**config.mk**
```make
export PLATFORM = ihp-sg13g2
export DESIGN_NAME = nn_mac_stage
export DESIGN_NICKNAME = d
export VERILOG_FILES = /design/src/rtl/nn_mac_stage.sv
export SDC_FILE = /design/constraint.sdc
export NUM_CORES = 1
export LEC_CHECK = 0
export ABC_AREA = 1
export ABC_CLOCK_PERIOD_IN_PS = 3400
export BUFFER_PORTS_ARGS = -buffer_cell sg13g2_buf_1
export CAP_MARGIN = 20
export CORE_MARGIN = 20
export CORE_UTILIZATION = 60
export CTS_CLUSTER_SIZE = 7
export DETAILED_ROUTE_END_ITERATION = 12
export PLACE_DENSITY_LB_ADDON = 0.15
export SLEW_MARGIN = 20
export SYNTH_ARGS = -nofsm -noshare
export SYNTH_HDL_FRONTEND = slang
export SYNTH_SLANG_ARGS = --single-unit
```
**constraint.sdc**
```tcl
create_clock -name clk -period 3.4 [get_ports clk]
set_input_delay 0.34 -clock clk [delete_from_list [all_inputs] [get_ports clk]]
set_output_delay 0.34 -clock clk [all_outputs]
set_load 0.03 [all_outputs]
```
**src/rtl/nn_mac_stage.sv**
```systemverilog
// nn_mac_stage: one neuron's multiply-accumulate stage feeding a sigmoid stage.
// Accepts a vector of (x, w) beats and adds a bias taken from the first beat.
// The sum saturates to the ACC_W signed range. One pre-activation result is
// presented per vector through a valid/ready handshake.
//
// Ports:
//   clk        clock, all state updates on the rising edge
//   rst_n      synchronous active-low reset
//   in_valid   input beat valid
//   in_ready   stage accepts a beat this cycle (low in DONE and during reset)
//   in_x       signed activation
//   in_w       signed weight paired with in_x
//   in_bias    signed bias, used only on the first beat of a vector
//   in_last    final beat of a vector
//   out_valid  result valid
//   out_ready  downstream accepts the result
//   out_h      signed pre-activation sum (0 when out_valid=0)
//   out_sat    saturation occurred somewhere in the vector (0 when out_valid=0)
//   out_err    vector length differed from N_INPUTS (0 when out_valid=0)
module nn_mac_stage #(
  parameter int N_INPUTS = 2,
  parameter int DATA_W   = 8,
  parameter int ACC_W    = 16
) (
  input  logic                     clk,
  input  logic                     rst_n,
  input  logic                     in_valid,
  output logic                     in_ready,
  input  logic signed [DATA_W-1:0] in_x,
  input  logic signed [DATA_W-1:0] in_w,
  input  logic signed [DATA_W-1:0] in_bias,
  input  logic                     in_last,
  output logic                     out_valid,
  input  logic                     out_ready,
  output logic signed [ACC_W-1:0]  out_h,
  output logic                     out_sat,
  output logic                     out_err
);

  localparam int CNT_W  = $clog2(N_INPUTS + 1);
  localparam int SUM_W  = ACC_W + 2;
  localparam int PROD_W = 2 * DATA_W;

  // The saturation limits are built as bit patterns so that no 32-bit integer overflow occurs for wide ACC_W.
  localparam logic signed [SUM_W-1:0] ACC_MAX = {{3{1'b0}}, {(ACC_W-1){1'b1}}};
  localparam logic signed [SUM_W-1:0] ACC_MIN = {{3{1'b1}}, {(ACC_W-1){1'b0}}};

  typedef enum logic [1:0] {IDLE, ACCUM, DONE} state_t;

  state_t                    state;
  state_t                    state_next;
  logic signed [ACC_W-1:0]   acc;
  logic [CNT_W-1:0]          count;
  logic                      sat;
  logic                      err;

  logic                      accept;
  logic                      terminate;
  logic [CNT_W-1:0]          count_next;
  logic signed [PROD_W-1:0]  prod;
  logic signed [SUM_W-1:0]   base;
  logic signed [SUM_W-1:0]   sum;
  logic signed [ACC_W-1:0]   sum_sat;
  logic                      sum_ovf;

  // ---------------------------------------------------------------------------
  // Datapath: full-precision product, two guard bits on the add, then clamp.
  // ---------------------------------------------------------------------------
  assign prod = in_x * in_w;

  // The bias replaces the accumulator on the first beat of a vector.
  assign base = (state == IDLE) ? {{(SUM_W-DATA_W){in_bias[DATA_W-1]}}, in_bias}
                                : {{(SUM_W-ACC_W){acc[ACC_W-1]}}, acc};
  assign sum  = base + {{(SUM_W-PROD_W){prod[PROD_W-1]}}, prod};

  // NOTE: every output of a combinational block gets a default first; otherwise a path that does not assign it infers a latch.
  always_comb begin
    sum_sat = sum[ACC_W-1:0];
    sum_ovf = 1'b0;
    if (sum > ACC_MAX) begin
      sum_sat = ACC_MAX[ACC_W-1:0];
      sum_ovf = 1'b1;
    end else if (sum < ACC_MIN) begin
      sum_sat = ACC_MIN[ACC_W-1:0];
      sum_ovf = 1'b1;
    end
  end

  assign accept     = in_valid && in_ready;
  assign count_next = (state == IDLE) ? CNT_W'(1) : count + 1'b1;
  // A vector ends on in_last or on the N_INPUTS-th beat, whichever comes first.
  assign terminate  = accept && (in_last || (count_next == CNT_W'(N_INPUTS)));

  // ---------------------------------------------------------------------------
  // FSM: state register
  // ---------------------------------------------------------------------------
  // NOTE: sequential state uses non-blocking assignments so that every flop samples values from before the edge.
  always_ff @(posedge clk) begin
    if (!rst_n) state <= IDLE;
    else        state <= state_next;
  end

  // FSM: next-state logic
  always_comb begin
    state_next = state;
    unique case (state)
      IDLE:    if (accept) state_next = terminate ? DONE : ACCUM;
      ACCUM:   if (terminate) state_next = DONE;
      DONE:    if (out_ready) state_next = IDLE;
      default: state_next = IDLE;
    endcase
  end

  // FSM: outputs. Result fields are forced to zero whenever no result is presented.
  always_comb begin
    in_ready  = rst_n && (state != DONE);
    out_valid = (state == DONE);
    out_h     = out_valid ? acc : '0;
    out_sat   = out_valid && sat;
    out_err   = out_valid && err;
  end

  // ---------------------------------------------------------------------------
  // Accumulator, beat counter and sticky flags
  // ---------------------------------------------------------------------------
  // NOTE: reset is synchronous; these registers clear only on a rising edge with rst_n low.
  always_ff @(posedge clk) begin
    if (!rst_n) begin
      acc   <= '0;
      count <= '0;
      sat   <= 1'b0;
      err   <= 1'b0;
    end else if (state == DONE) begin
      if (out_ready) begin
        acc   <= '0;
        count <= '0;
        sat   <= 1'b0;
        err   <= 1'b0;
      end
    end else if (accept) begin
      acc   <= sum_sat;
      count <= count_next;
      sat   <= sat | sum_ovf;
      if (terminate) err <= (count_next != CNT_W'(N_INPUTS)) || !in_last;
    end
  end

endmodule

```
==> metrics.cfg <==
[outcome]
outcome=complete, no violations

[clock_network]
cts_tree=done
cts_inserted_buffers=5
clock_path_buffers=2
clk_latency_ns=0.19
root_buffer=buf_4
path_clk_slew_ns=0.05
cts_hold_buf=0
cts_sinks=22
htreeDepth=2

[floorplanning]
die_height_um=160
core_um2=13600
die_w_um=160
io_pins=49
start_util_pct=63.5
rows=30
dieArea_um2=25500
tap_cells=0

[synthesis]
yosysTopAreaCellShare_pct=12.5
syn_avg_cell_area_um2=10.6
synth_area_um2=8610
yosys_most_used_dff=dfrbpq_1
synth_area_leaders=dfrbpq_1 13%, xnor2_1 12%, nand2_1 12%, nand3_1 9.1%, xor2_1 7.2%
yosys_warnings=1
ys_types=31
synth.largest_area_cell=dfrbpq_1
ys_ff_latch=22
synth.yosys.seq_area_share_pct=12.5
syn_inst=810

[route]
drcViolationCount=0
vias=5021
wl_metal3_mm=6.19
routed_wl_mm=15.7
dr.pass1.iters=5
ant_nets=0
wl_metal4_um=607
wirelength_metal2_mm=8.93
drtIter0Drc=238
dr.max_layer_used=Metal4
via_per_inst=5.52
wire_per_inst_um=17.3

[critical_path]
arrival_ns=3.28
cp_common_cell=nand2_2
path_buf_inv=5
path_class=in2reg
cp_max_fo=6
max_stage_delay_ns=0.16
cp_slowest_cell=xnor2_1
start_kind=input pin
cp.required_ns=3.48
worstSetupEndpointType=flip-flop
cp_top_family=simple AND/OR/NAND/NOR gates

[timing]
slew_viol_final=0
slew_headroom_pct=89.0
fin_ws_ns=0.200
setup_viol=0
setup_tns_ns=0
drv_fanout=0
period_needed_ns=3.20
fmax_mhz=312
hold_viol_final=0
tightest_slew_ns=0.276
clock_skew_ns=0.00389
fin_crit_sh_pct=94.1

[grt]
grt_start_max_net_pins=9
grt_pass1_wl_mm=26.2
grt_usage_pct=8.16
grt.overflow.total=0
antenna_found_initial=0
grt_pass1_vias=4673

[power]
leakage_nw=302
power_density_nw_per_um2=277
peakVddDrop_mv=7.50

[worst_hold_path]
hold_class=reg2reg

[placement]
postPlaceCellArea_um2=8880
io_buffers=48
gp_congestion=0.529
place.detailed.hpwl_mm=13.5
dp_slack_ns=-0.0240

[final_layout]
finalNetCount=939
final_area_um2=9160
insertedDiodeCount=0
drive_gt1_share_pct=11.8
nFillCells=804
final_common_cell=nand2_1
final_cell_mix=136 x nand2_1, 106 x inv_1, 86 x nand3_1
area_delta_synth_final_pct=6.34

[run]
drv_cap=0

==> worst register-to-register path: cells and delay by family, from the launching register on <==
kind / cells / stage delay [ns]
XOR/XNOR: 1 / 0.16
AND/OR/NAND/NOR: 22 / 1.42
buffers and inverters: 6 / 0.48
AO/OA/AOI/OAI: 6 / 0.63
flip-flops: 1 / 0.20
==> cells by family after synthesis <==
kind of cell | synth area share (%)
buffers and inverters | 13.0
DFF | 12.5
other | 0.0843
xor gates and xnor gates | 19.7
and+or+nand+nor | 40.0
AOI/OAI and AO/OA | 14.7
==> per-layer routing <==
layer	up-vias	GRT usage, %
Metal1	2738	-
Metal2	2160	22.1
Metal3	123	11.8
Metal4	0	0
Metal5	-	0
==> power by group <==
part	switching, mW	internal, mW
Clock	0.0578	0.0560
Sequential	0.0260	0.424
Combinational	1.12	0.854
Total	1.21	1.33
==> stage by stage <==
stage / hold slack, ns / cells / total power [mW] / utilization [%]
final: 0.285 / 910 / 2.54 / 67.6
after global routing: 0.308 / 910 / 2.78 / 67.6
after CTS: 0.289 / 890 / 2.46 / 66.1
after detailed placement: 0.277 / 883 / 2.35 / 65.5
after global placement: 0.274 / 883 / 2.29 / 65.5
after floorplan: 0.253 / 831 / 2.11 / -
==> layout make-up <==
cell class / count / area (µm²) / area share [%]
Inverter: 111 / 628 / 6.85
Multi-Input combinational cell: 649 / 6420 / 70.1
Timing Repair Buffer: 99 / 787 / 8.60
Clock inverter: 2 / 10.9 / 0.119
Sequential cell: 22 / 1080 / 11.8
Tie cell: 22 / 160 / 1.74
Clock buffer: 5 / 72.6 / 0.792
==> final timing paths <==
path | startpoint | endpoint | depth (start not counted) | slack [ns]
setup / recovery | in_w[0] | acc[10] | 34 | 0.20
hold / removal | state[1] | state[0] | 1 | 0.29
setup reg to reg | state[0] | acc[10] | 35 | 0.42
hold reg to reg | state[1] | state[0] | 1 | 0.29
==> Yosys cell counts (3+ instances only) <==
library cell	instances
a21o_1	13
a21oi_1	58
a21oi_2	15
a22oi_1	6
and2_1	9
buf_1	4
buf_2	3
buf_4	4
buf_8	13
dfrbpq_1	22
inv_1	104
inv_2	6
nand2_1	137
nand2_2	48
nand2b_1	11
nand3_1	86
nand3b_1	3
nor2_1	72
nor2_2	8
nor2b_1	24
nor3_1	5
o21ai_1	32
or2_1	3
xnor2_1	74
xor2_1	43
==> what timing repair did <==
action / CTS / global route
setup buffers: 0 / 20
endpoints found under the setup margin: 0 / 15
gates resized for setup: 0 / 21
hold endpoints to repair: 0 / 0
==> flip-flops by register name, summed over array words and instances, names as in the netlist <==
register and flops:
acc 16, count 2, state 2, err 1, sat 1
Power figures use the tool's default switching activity.
